$ cat config.mk
export PLATFORM = asap7
export DESIGN_NAME = io_arbiter
export DESIGN_NICKNAME = d
export VERILOG_FILES = /design/src/rtl/io_arbiter.sv
export SDC_FILE = /design/constraint.sdc
export NUM_CORES = 1
export LEC_CHECK = 0
export CAP_MARGIN = 5
export CORE_AREA = 0.8 0.8 9.6 9.8
export CORNER = BC
export CTS_CLUSTER_SIZE = 24
export DETAILED_ROUTE_END_ITERATION = 8
export DIE_AREA = 0 0 10.4 10.6
export DONT_BUFFER_PORTS = 1
export RECOVER_POWER = 25
export SYNTH_ARGS = -nofsm -noshare
export SYNTH_HDL_FRONTEND = slang
export SYNTH_SLANG_ARGS = --single-unit
$ cat constraint.sdc
# times in ps, capacitances in fF
create_clock -name clk -period 270 [get_ports clk]
set_input_delay 0 -clock clk [delete_from_list [all_inputs] [get_ports clk]]
set_output_delay 0 -clock clk [all_outputs]
set_load 3 [all_outputs]
$ cat src/rtl/io_arbiter.sv
// Two-requester round-robin arbiter driving an IO port block through a
// STROBE / WAIT / DONE handshake with device acknowledge and a wait timeout.
module io_arbiter #(
  parameter int DATA_W  = 16,
  parameter int TIMEOUT = 15
) (
  input  logic              clk,
  input  logic              reset,
  input  logic              req0_valid,
  input  logic              req0_write,
  input  logic [DATA_W-1:0] req0_wdata,
  output logic              req0_ready,
  output logic              req0_done,
  input  logic              req1_valid,
  input  logic              req1_write,
  input  logic [DATA_W-1:0] req1_wdata,
  output logic              req1_ready,
  output logic              req1_done,
  output logic [DATA_W-1:0] rdata,
  output logic              ioe,
  output logic              ior,
  output logic              iow,
  output logic [DATA_W-1:0] io_result,
  input  logic [DATA_W-1:0] io_in,
  input  logic              dev_ack,
  output logic              busy,
  output logic              timeout_err,
  input  logic              err_clr
);

  localparam int CNT_W = (TIMEOUT > 1) ? $clog2(TIMEOUT) : 1;
  localparam logic [CNT_W-1:0] CNT_MAX = CNT_W'(TIMEOUT - 1);

  typedef enum logic [1:0] {IDLE, STROBE, WAIT, DONE} state_t;

  state_t              state_q, state_d;
  logic                gnt_q, wr_q, ptr_q, terr_q;
  logic [DATA_W-1:0]   wdata_q, rdata_q;
  logic [CNT_W-1:0]    cnt_q;
  logic                any_req, sel, accept, tmo_hit;

  // ptr_q names the requester that wins a tie; it points away from the last one served
  assign any_req = req0_valid | req1_valid;
  assign sel     = (req0_valid & req1_valid) ? ptr_q : req1_valid;
  assign accept  = (state_q == IDLE) & any_req;
  assign tmo_hit = (state_q == WAIT) & ~dev_ack & (cnt_q == CNT_MAX);

  always_ff @(posedge clk or negedge reset) begin
    if (!reset) state_q <= IDLE;
    else        state_q <= state_d;
  end

  always_comb begin
    state_d = state_q;
    unique case (state_q)
      IDLE:    if (any_req) state_d = STROBE;
      STROBE:  state_d = WAIT;
      WAIT:    if (dev_ack || tmo_hit) state_d = DONE;
      DONE:    state_d = IDLE;
      default: state_d = IDLE;
    endcase
  end

  always_comb begin
    ioe        = (state_q == STROBE);
    iow        = (state_q == STROBE) &  wr_q;
    ior        = (state_q == STROBE) & ~wr_q;
    busy       = (state_q != IDLE);
    req0_done  = (state_q == DONE) & ~gnt_q;
    req1_done  = (state_q == DONE) &  gnt_q;
    req0_ready = accept & ~sel;
    req1_ready = accept &  sel;
  end

  always_ff @(posedge clk or negedge reset) begin
    if (!reset) begin
      gnt_q   <= 1'b0;
      wr_q    <= 1'b0;
      ptr_q   <= 1'b0;
      terr_q  <= 1'b0;
      wdata_q <= '0;
      rdata_q <= '0;
      cnt_q   <= '0;
    end else begin
      if (accept) begin
        gnt_q   <= sel;
        wr_q    <= sel ? req1_write : req0_write;
        wdata_q <= sel ? req1_wdata : req0_wdata;
      end
      if ((state_q == WAIT) && (state_d == WAIT)) cnt_q <= cnt_q + CNT_W'(1);
      else                                        cnt_q <= '0;
      if ((state_q == WAIT) && (state_d == DONE) && !wr_q) rdata_q <= io_in;
      if (state_q == DONE) ptr_q <= ~gnt_q;
      // a timeout in the same cycle as err_clr leaves the flag set
      if (tmo_hit)      terr_q <= 1'b1;
      else if (err_clr) terr_q <= 1'b0;
    end
  end

  assign io_result   = wdata_q;
  assign rdata       = rdata_q;
  assign timeout_err = terr_q;

endmodule
==> flow_metrics.py, run 1 <==
metrics = {
    "status": {
        "status": "finished clean",
    },
    "setup_path": {
        "crit_path_start_kind": "flop",
        "crit_top_cell": "BUFx2",
        "crit_arrival_ps": 263,
        "required_ps": 300,
        "path_max_fanout": 19,
        "max_stage_delay_ps": 72,
        "cp-end-kind": "flop",
        "slowest_stage": "OA211x2",
        "crit_type": "flop to flop",
        "cp_cell_sequence": "OA211x2 > NOR2x1 > AO221x2 > BUFx2 > BUFx2 > BUFx2",
    },
    "die": {
        "start_util": 0.380,
        "core_area_um2": 77.9,
        "die_y_um": 10.6,
        "io_pins": 97,
        "die_area_um2": 110,
        "num_rows": 33,
        "die_w_um": 10.4,
    },
    "layout": {
        "antennaDiodeCount": 0,
        "nNetsFinal": 445,
        "synthToLayoutAreaGrowth_pct": 49.4,
        "drive_gt1_frac": 0.485,
        "fin_area_um2": 44.2,
        "fillers": 393,
    },
    "power_and_ir_drop": {
        "peakVddDrop_mv": 6.75,
        "p_per_area_nw_per_um2": 30200,
        "leakage_nw": 19.2,
    },
    "run": {
        "cap_viol_max_count": 0,
    },
    "cts": {
        "cts_root_buffer": "BUFx2",
        "insertion_delay_ps": 40,
        "ctsResizeCount": 0,
        "cts_buffer_depth": 2,
        "cts_buffers": 5,
        "cts.sinks": 42,
        "ctsHoldBuffers": 103,
        "htree_levels": 2,
        "cts_setup_buffers": 0,
        "clk_pin_slew_ps": 28,
        "cts_tree": "built",
    },
    "timing": {
        "worst_clock_skew_ps": 3.58,
        "finalCritPeriodShare": 0.863,
        "relSlewSlack": 0.574,
        "hold_ws_ps": 2.32,
        "fin_tns_setup_ps": 0,
        "finalSetupViolations": 0,
        "rsz0062_at_grt": "no",
        "drv_slew": 0,
        "worst_slew_pin_slew_ps": 136,
        "max_freq_mhz": 4290,
        "finalCriticalPeriod_ps": 233,
        "hold_viol": 0,
    },
    "yosys": {
        "yosysWarningCount": 1,
        "synth_area_per_cell_um2": 0.151,
        "ys_ff_latch": 42,
        "syn_inst": 196,
        "netlist_area_um2": 29.6,
        "synth_cell_types": 24,
        "ys_seq_area_frac": 0.538,
    },
    "detailed_routing": {
        "dr.pass1.iters": 4,
        "post-route-drc-count": 0,
        "wl_per_cell_um": 1.55,
        "viasPerCell": 5.62,
        "ant_nets": 0,
        "finalWirelength_um": 709,
        "drt_iter0_markers": 70,
        "vias": 2564,
    },
    "place": {
        "placed_area_um2": 32.1,
        "dp_hpwl_um": 425,
        "gp_congestion": 0.499,
        "io_buffers": 0,
    },
    "grt": {
        "grt_pass1_vias": 2272,
        "grt_max_degree": 42,
        "grt_pass1_wl_um": 1050,
        "grt_usage": 0.0745,
        "grt_overflow": 0,
    },
    "worst_hold_path": {
        "hold_class": "input pin to flop",
    },
}
==> logic make-up (layout without fill, tap and decap cells) <==
family                 after synthesis  in the layout  synth area share
buffers and inverters               54            207             0.109
XOR/XNOR                             1              1           0.00542
flip-flops                          42             42             0.538
AO/OA/AOI/OAI                       45             45             0.185
other                                1             42           0.00148
AND/OR/NAND/NOR                     53             53             0.161
==> path summary, 6_finish.rpt <==
path                            startpoint      endpoint  slack [ps]  cells past startpoint
max in group asynchronous            reset     rdata[11]         198                      6
min in group asynchronous            reset     rdata[12]           9                      6
worst min register to register       gnt_q         gnt_q          41                      1
worst max-delay path            state_q[1]  io_result[5]          37                      6
worst max register to register  state_q[1]  io_result[5]          37                      6
worst min-delay path              io_in[2]      rdata[2]           2                      5
==> cells in the mapped netlist <==
| master | n | area share |
|---|---|---|
| BUFx3 | 2 | 0.0059 |
| OR4x1 | 1 | 0.0034 |
| NAND2x2 | 2 | 0.0099 |
| INVx2 | 1 | 0.0020 |
| INVx1 | 42 | 0.062 |
| BUFx2 | 2 | 0.0049 |
| XOR2x2 | 1 | 0.0054 |
| AND3x1 | 20 | 0.059 |
| AOI211x1 | 1 | 0.0059 |
| AO32x1 | 1 | 0.0039 |
| AO21x1 | 17 | 0.050 |
| OA211x2 | 1 | 0.0039 |
| AND2x2 | 5 | 0.015 |
| AO31x2 | 1 | 0.0079 |
| OR3x1 | 3 | 0.0089 |
| DFFASRHQNx1 | 42 | 0.54 |
| AO221x1 | 9 | 0.044 |
| AO221x2 | 8 | 0.043 |
| OR2x2 | 1 | 0.0030 |
| NOR2x1 | 21 | 0.062 |
| BUFx6f | 7 | 0.034 |
| OAI21x1 | 2 | 0.0079 |
| OA21x2 | 5 | 0.017 |
| TIEHIx1 | 1 | 0.0015 |
==> report_power, final <==
part	switching, mW	internal [mW]	total (mW)
Combinational	0.348	0.398	0.747
Clock	0.0750	0.0715	0.147
Sequential	0.0779	0.366	0.444
==> routing by layer <==
| layer | part of all wire | track usage | wire (µm) | vias up |
|---|---|---|---|---|
| M3 | 0.48 | 0.145 | 341 | 213 |
| M7 | 0 | 0 | 0 | - |
| M1 | - | - | - | 985 |
| M2 | 0.35 | 0.165 | 250 | 1321 |
| M4 | 0.13 | 0.0378 | 89 | 45 |
| M5 | 0.039 | 0.0180 | 28 | 0 |
| M6 | 0 | 0 | 0 | 0 |
==> layout by cell type, fill, tap and decap left out <==
cell type,n
BUFx2,161
INVx1,42
DFFASRHQNx1,42
TIEHIx1,42
NOR2x1,21
AND3x1,20
AO21x1,17
AO221x1,9
AO221x2,8
AND2x2,5
OA21x2,5
OR3x1,3
NAND2x2,2
OAI21x1,2
INVx2,1
AO31x2,1
OA211x2,1
OR2x2,1
XOR2x2,1
AOI211x1,1
OR4x1,1
AO32x1,1
BUFx12,1
BUFx8,1
BUFx3,1
==> through the flow <==
step	std cells	power [mW]	util	setup WS [ps]
floorplan	237	0.901	-	104
global placement	293	0.893	0.411	69.8
detailed placement	293	0.898	0.411	64.4
CTS	404	1.21	0.519	41.4
global route	456	1.39	0.567	31.1
finish	456	1.34	0.567	37.0
==> state kept, by name (all words and copies together) (netlist names) <==
signal,cells
timeout_err,1
state_q,2
wr_q,1
gnt_q,1
cnt_q,4
ptr_q,1
rdata,16
io_result,16
==> critical path: cells and delay by family, from the launching register on <==
kind / cells / cell delay [ps]
DFF: 1 / 72
buffers and inverters: 3 / 37
and+or+nand+nor: 1 / 15
AOI/OAI and AO/OA: 2 / 91
==> cell type report <==
type | count | area [µm²] | area share
Clock buffer | 8 | 0.846 | 0.0191
Inverter | 43 | 1.90 | 0.0429
Multi-Input combinational cell | 99 | 10.4 | 0.235
Sequential cell | 42 | 15.9 | 0.360
Tap cell | 66 | 1.92 | 0.0435
Tie cell | 42 | 1.84 | 0.0416
Timing Repair Buffer | 156 | 11.4 | 0.258
Note: power is estimated with default switching activity, not from simulation.
==> inputs of run 2 (changes only) <==
--- a/config.mk
+++ b/config.mk
@@ -6,13 +6,14 @@
 export NUM_CORES = 1
 export LEC_CHECK = 0
 export CAP_MARGIN = 5
-export CORE_AREA = 0.8 0.8 9.6 9.8
+export CORE_AREA = 0.8 0.8 8.2 11.3
 export CORNER = BC
 export CTS_CLUSTER_SIZE = 24
 export DETAILED_ROUTE_END_ITERATION = 8
-export DIE_AREA = 0 0 10.4 10.6
+export DIE_AREA = 0 0 9 12.1
 export DONT_BUFFER_PORTS = 1
 export RECOVER_POWER = 25
+export SLEW_MARGIN = 10
 export SYNTH_ARGS = -nofsm -noshare
 export SYNTH_HDL_FRONTEND = slang
 export SYNTH_SLANG_ARGS = --single-unit
==> run 2 against run 1 <==
Sequential power hardly changed. Register-to-register slack lost 2 ps. Non-clock buffer count decreased by 1. First-iteration DRC count down 30%. Hold slack lost 0.57 ps. Total power up 0.39%. Clock power barely moved. Global-route usage increased by 0.51 points. Setup slack got worse by 1.9 ps.
==> flow_metrics.py, run 2 (same netlist as run 1, synthesis figures left out) <==
metrics = {
    "setup_path": {
        "required_ps": 298,
        "reg2reg_depth": 7,
        "worstReg2RegStart": "state_q[1]",
        "r2r_slack_ps": 35,
        "cp-end-kind": "flop",
        "crit_path_start_kind": "flop",
        "crit_type": "flop to flop",
        "cp-endpoint": "io_result[3]",
        "worstReg2RegEnd": "io_result[3]",
        "crit_arrival_ps": 263,
        "startpoint": "state_q[1]",
        "path_max_fanout": 13,
    },
    "die": {
        "num_rows": 38,
        "die_y_um": 12.1,
        "core_area_um2": 75.3,
        "io_pins": 97,
        "start_util": 0.393,
        "die_area_um2": 109,
        "die_w_um": 9,
    },
    "grt": {
        "grt_max_degree": 43,
        "grt_overflow": 0,
        "grt_pass1_vias": 2433,
        "grt_pass1_wl_um": 1090,
        "grt_usage": 0.0796,
    },
    "cts": {
        "cts_buffer_depth": 2,
        "cts_tree": "built",
        "cts_setup_buffers": 0,
        "clk_pin_slew_ps": 28,
        "cts_buffers": 5,
        "htree_levels": 2,
        "cts_root_buffer": "BUFx2",
        "ctsResizeCount": 0,
        "insertion_delay_ps": 39,
        "cts.sinks": 42,
        "ctsHoldBuffers": 102,
    },
    "layout": {
        "layout_common_cells": "160 x BUFx2, 42 x INVx1, 42 x DFFASRHQNx1, 42 x TIEHIx1, 21 x NOR2x1",
        "synthToLayoutAreaGrowth_pct": 50.1,
        "multi_input_area_um2": 10.4,
        "seqCellArea_um2": 15.9,
        "antennaDiodeCount": 0,
        "final_common_cell": "BUFx2",
        "final_cells": 465,
        "finish.utilization": 0.590,
        "fillers": 369,
        "drive_gt1_frac": 0.483,
        "nNetsFinal": 444,
    },
    "timing": {
        "finalSetupViolations": 0,
        "drv_slew": 0,
        "hold_viol": 0,
        "finalCritPeriodShare": 0.870,
        "relSlewSlack": 0.568,
        "finalCriticalPeriod_ps": 235,
        "rsz0062_at_grt": "no",
        "worst_clock_skew_ps": 3.10,
        "fin_tns_setup_ps": 0,
        "worst_slew_pin_slew_ps": 138,
        "max_freq_mhz": 4260,
    },
    "power_and_ir_drop": {
        "p_per_area_nw_per_um2": 30200,
        "peakVddDrop_mv": 6.64,
        "leakage_nw": 19.2,
        "power_frac_comb": 0.560,
        "swShare": 0.378,
        "clockPowerShare": 0.110,
        "power_frac_seq": 0.330,
        "p_int_mw": 0.835,
        "switchingPower_mw": 0.507,
    },
    "place": {
        "place_inst": 303,
        "gp_congestion": 0.516,
        "io_buffers": 0,
        "dp_hpwl_um": 442,
    },
    "detailed_routing": {
        "dr_wl_m4_um": 82,
        "top_layer": "M5",
        "post-route-drc-count": 0,
        "wl_per_cell_um": 1.57,
        "wl_m3_um": 383,
        "drt_iter0_markers": 49,
        "dr.pass1.iters": 4,
        "finalWirelength_um": 731,
        "vias": 2584,
        "wl_m2_um": 230,
        "ant_nets": 0,
        "viasPerCell": 5.56,
    },
    "status": {
        "status": "finished clean",
    },
    "worst_hold_path": {
        "hold_class": "input pin to flop",
    },
    "run": {
        "cap_viol_max_count": 0,
    },
}
run 2: per-stage QoR:
| step | power [mW] | setup slack, ps | hold slack (ps) | area (µm²) |
|---|---|---|---|---|
| after floorplan | 0.901 | 104 | -16.9 | 31.4 |
| after global placement | 0.893 | 70.8 | -16.1 | 32.4 |
| after detailed placement | 0.897 | 66.3 | -16.1 | 32.4 |
| after CTS | 1.22 | 43.0 | -26.6 | 40.6 |
| after global routing | 1.39 | 28.8 | 0.334 | 44.4 |
| final | 1.34 | 35.1 | 1.76 | 44.4 |
run 2: per-layer routing:
metal | vias to the layer above | global-route usage
M1 | 983 | -
M2 | 1352 | 0.145
M3 | 200 | 0.173
M4 | 49 | 0.0369
M5 | 0 | 0.0331
M6 | 0 | 0
M7 | - | 0
run 2: how the worst min path moves through the flow:
stage,startpoint,endpoint,cells past startpoint
2_1_floorplan,reset,cnt_q[0],0
3_3_place_gp,reset,rdata[10],0
3_5_place_dp,reset,rdata[11],0
4_1_cts,req0_write,wr_q,2
5_1_grt,io_in[3],rdata[3],5
6_report,io_in[3],rdata[3],5
run 2: layout make-up:
type                       count  share of cell area
clock buffer                   8              0.0190
inverter                      43              0.0427
multi-input combinational     99               0.234
sequential                    42               0.358
tap                           76              0.0499
tie                           42              0.0414
timing repair buffer         155               0.255
run 2: critical path, stage by stage (launching register included):
cell and delay [ps]:
DFFASRHQNx1 72, NAND2x2 18, AOI211x1 32, BUFx3 31
AO221x2 27, BUFx2 13, BUFx2 12, BUFx2 12
run 2: power groups by stage:
stage	clock network, mW	registers [mW]	logic, mW
2_1_floorplan	0	0.424	0.477
3_3_place_gp	0	0.448	0.445
3_5_place_dp	0	0.449	0.449
4_1_cts	0.148	0.443	0.625
5_1_grt	0.154	0.451	0.784
6_report	0.147	0.443	0.751
==> inputs of run 3 (changes only) <==
--- a/config.mk
+++ b/config.mk
@@ -13,6 +13,7 @@
 export DIE_AREA = 0 0 9 12.1
 export DONT_BUFFER_PORTS = 1
 export RECOVER_POWER = 25
+export SETUP_SLACK_MARGIN = 40.0
 export SLEW_MARGIN = 10
 export SYNTH_ARGS = -nofsm -noshare
 export SYNTH_HDL_FRONTEND = slang
==> run 3 against run 2 <==
Total power shrank 1.4%. First-iteration DRC count grew 4.1%. Clock power is essentially flat. Clock skew is essentially flat. Flip-flop and latch count is the same. Largest power group unchanged. Utilization grew 1.2 points. Non-clock buffer count grew 11. Final area grew 2.0%. Die area is the same. Setup slack gained 11 ps.
==> flow_metrics.py, run 3 (same netlist as run 1, synthesis figures left out) <==
metrics = {
    "layout": {
        "seqCellArea_um2": 15.9,
        "antennaDiodeCount": 0,
        "layout_common_cells": "170 x BUFx2, 42 x INVx1, 42 x DFFASRHQNx1, 42 x TIEHIx1, 21 x NOR2x1",
        "nNetsFinal": 455,
        "synthToLayoutAreaGrowth_pct": 53.1,
        "final_cells": 476,
        "final_common_cell": "BUFx2",
        "finish.utilization": 0.601,
        "multi_input_area_um2": 10.4,
        "fillers": 364,
        "drive_gt1_frac": 0.498,
    },
    "detailed_routing": {
        "vias": 2699,
        "wl_m2_um": 228,
        "dr.pass1.iters": 4,
        "viasPerCell": 5.67,
        "ant_nets": 0,
        "finalWirelength_um": 761,
        "wl_m3_um": 392,
        "post-route-drc-count": 0,
        "wl_per_cell_um": 1.60,
        "dr_wl_m4_um": 96,
        "drt_iter0_markers": 51,
    },
    "setup_path": {
        "worstReg2RegEnd": "io_result[13]",
        "path_max_fanout": 19,
        "cp-end-kind": "flop",
        "worstReg2RegStart": "state_q[0]",
        "reg2reg_depth": 6,
        "r2r_slack_ps": 46,
        "crit_type": "flop to flop",
        "crit_arrival_ps": 252,
        "crit_path_start_kind": "flop",
        "required_ps": 298,
    },
    "cts": {
        "clk_pin_slew_ps": 27,
        "cts.sinks": 42,
        "htree_levels": 2,
        "cts_buffers": 5,
        "cts_tree": "built",
        "cts_buffer_depth": 2,
        "insertion_delay_ps": 40,
        "cts_root_buffer": "BUFx2",
    },
    "timing": {
        "drv_slew": 0,
        "hold_viol": 0,
        "fin_tns_setup_ps": 0,
        "worst_slew_pin_slew_ps": 135,
        "finalCritPeriodShare": 0.828,
        "relSlewSlack": 0.579,
        "max_freq_mhz": 4470,
        "worst_clock_skew_ps": 3.10,
        "rsz0062_at_grt": "no",
        "finalSetupViolations": 0,
        "finalCriticalPeriod_ps": 224,
    },
    "die": {
        "io_pins": 97,
        "core_area_um2": 75.3,
        "num_rows": 38,
        "die_y_um": 12.1,
        "die_area_um2": 109,
        "start_util": 0.393,
        "die_w_um": 9,
    },
    "grt": {
        "grt_max_degree": 43,
        "grt_usage": 0.0805,
        "grt_overflow": 0,
        "grt_pass1_vias": 2458,
        "grt_pass1_wl_um": 1110,
    },
    "worst_hold_path": {
        "hold_class": "input pin to flop",
        "hold_start": "io_in[8]",
        "hold_path_end": "rdata[8]",
        "holdPathStages": 5,
    },
    "power_and_ir_drop": {
        "p_per_area_nw_per_um2": 29200,
        "clockPowerShare": 0.112,
        "power_frac_comb": 0.560,
        "swShare": 0.381,
        "peakVddDrop_mv": 6.53,
        "leakage_nw": 19.8,
        "power_frac_seq": 0.329,
        "switchingPower_mw": 0.504,
        "p_int_mw": 0.819,
        "p_total_mw": 1.32,
    },
    "place": {
        "place_inst": 303,
        "dp_hpwl_um": 442,
        "gp_congestion": 0.516,
        "io_buffers": 0,
    },
    "status": {
        "status": "finished clean",
    },
    "run": {
        "cap_viol_max_count": 0,
    },
}
[run 3: worst max-delay path by stage]
| stage | from | end | slack (ps) | depth (start not counted) |
|---|---|---|---|---|
| after floorplan | cnt_q[1] | rdata[10] | 104 | 5 |
| after global placement | state_q[1] | rdata[1] | 71 | 4 |
| after detailed placement | state_q[1] | rdata[1] | 66 | 4 |
| after CTS | state_q[1] | io_result[11] | 43 | 6 |
| after global routing | state_q[0] | io_result[12] | 41 | 6 |
| final | state_q[0] | io_result[13] | 46 | 6 |
[run 3: through the flow]
| stage | cell area [µm²] | setup slack [ps] | hold WS, ps |
|---|---|---|---|
| final | 45.3 | 46.3 | 2.16 |
| after global routing | 45.3 | 40.9 | 0.145 |
| after CTS | 40.7 | 43.4 | -26.8 |
| after detailed placement | 32.4 | 66.3 | -16.1 |
| after global placement | 32.4 | 70.8 | -16.1 |
| after floorplan | 31.4 | 104 | -16.9 |
[run 3: final cells by class]
type | instances | area share
Tie cell | 42 | 0.0406
Clock buffer | 8 | 0.0187
Tap cell | 76 | 0.0489
Inverter | 43 | 0.0418
Timing Repair Buffer | 166 | 0.269
Multi-Input combinational cell | 99 | 0.229
Sequential cell | 42 | 0.351
[run 3: power groups by stage]
stage,sequential [mW],clock (mW),combinational [mW]
after global routing,0.442,0.155,0.770
after global placement,0.448,0,0.445
after floorplan,0.424,0,0.477
final,0.435,0.148,0.740
after CTS,0.443,0.148,0.618
after detailed placement,0.449,0,0.449
[run 3: repair_timing]
item | 4_1_cts | 5_1_grt
setup buffers | 0 | 1
setup endpoints to repair | 0 | 3
resized for setup | 0 | 0
hold buffers | 103 | 61
endpoints found under the hold margin | 82 | 22
[run 3: critical path, cell delays in order (launching register included)]
cell and delay, ps:
DFFASRHQNx1 67, OA211x2 72, NOR2x1 15, AO221x1 18, BUFx2 14, BUFx2 12, BUFx2 12
[run 3: routing by layer]
metal / share of wire / track usage / up-vias
M1: - / - / 1005
M2: 0.30 / 0.147 / 1413
M3: 0.52 / 0.174 / 230
M4: 0.13 / 0.0373 / 51
M5: 0.058 / 0.0353 / 0
M6: 0 / 0 / 0
M7: 0 / 0 / -
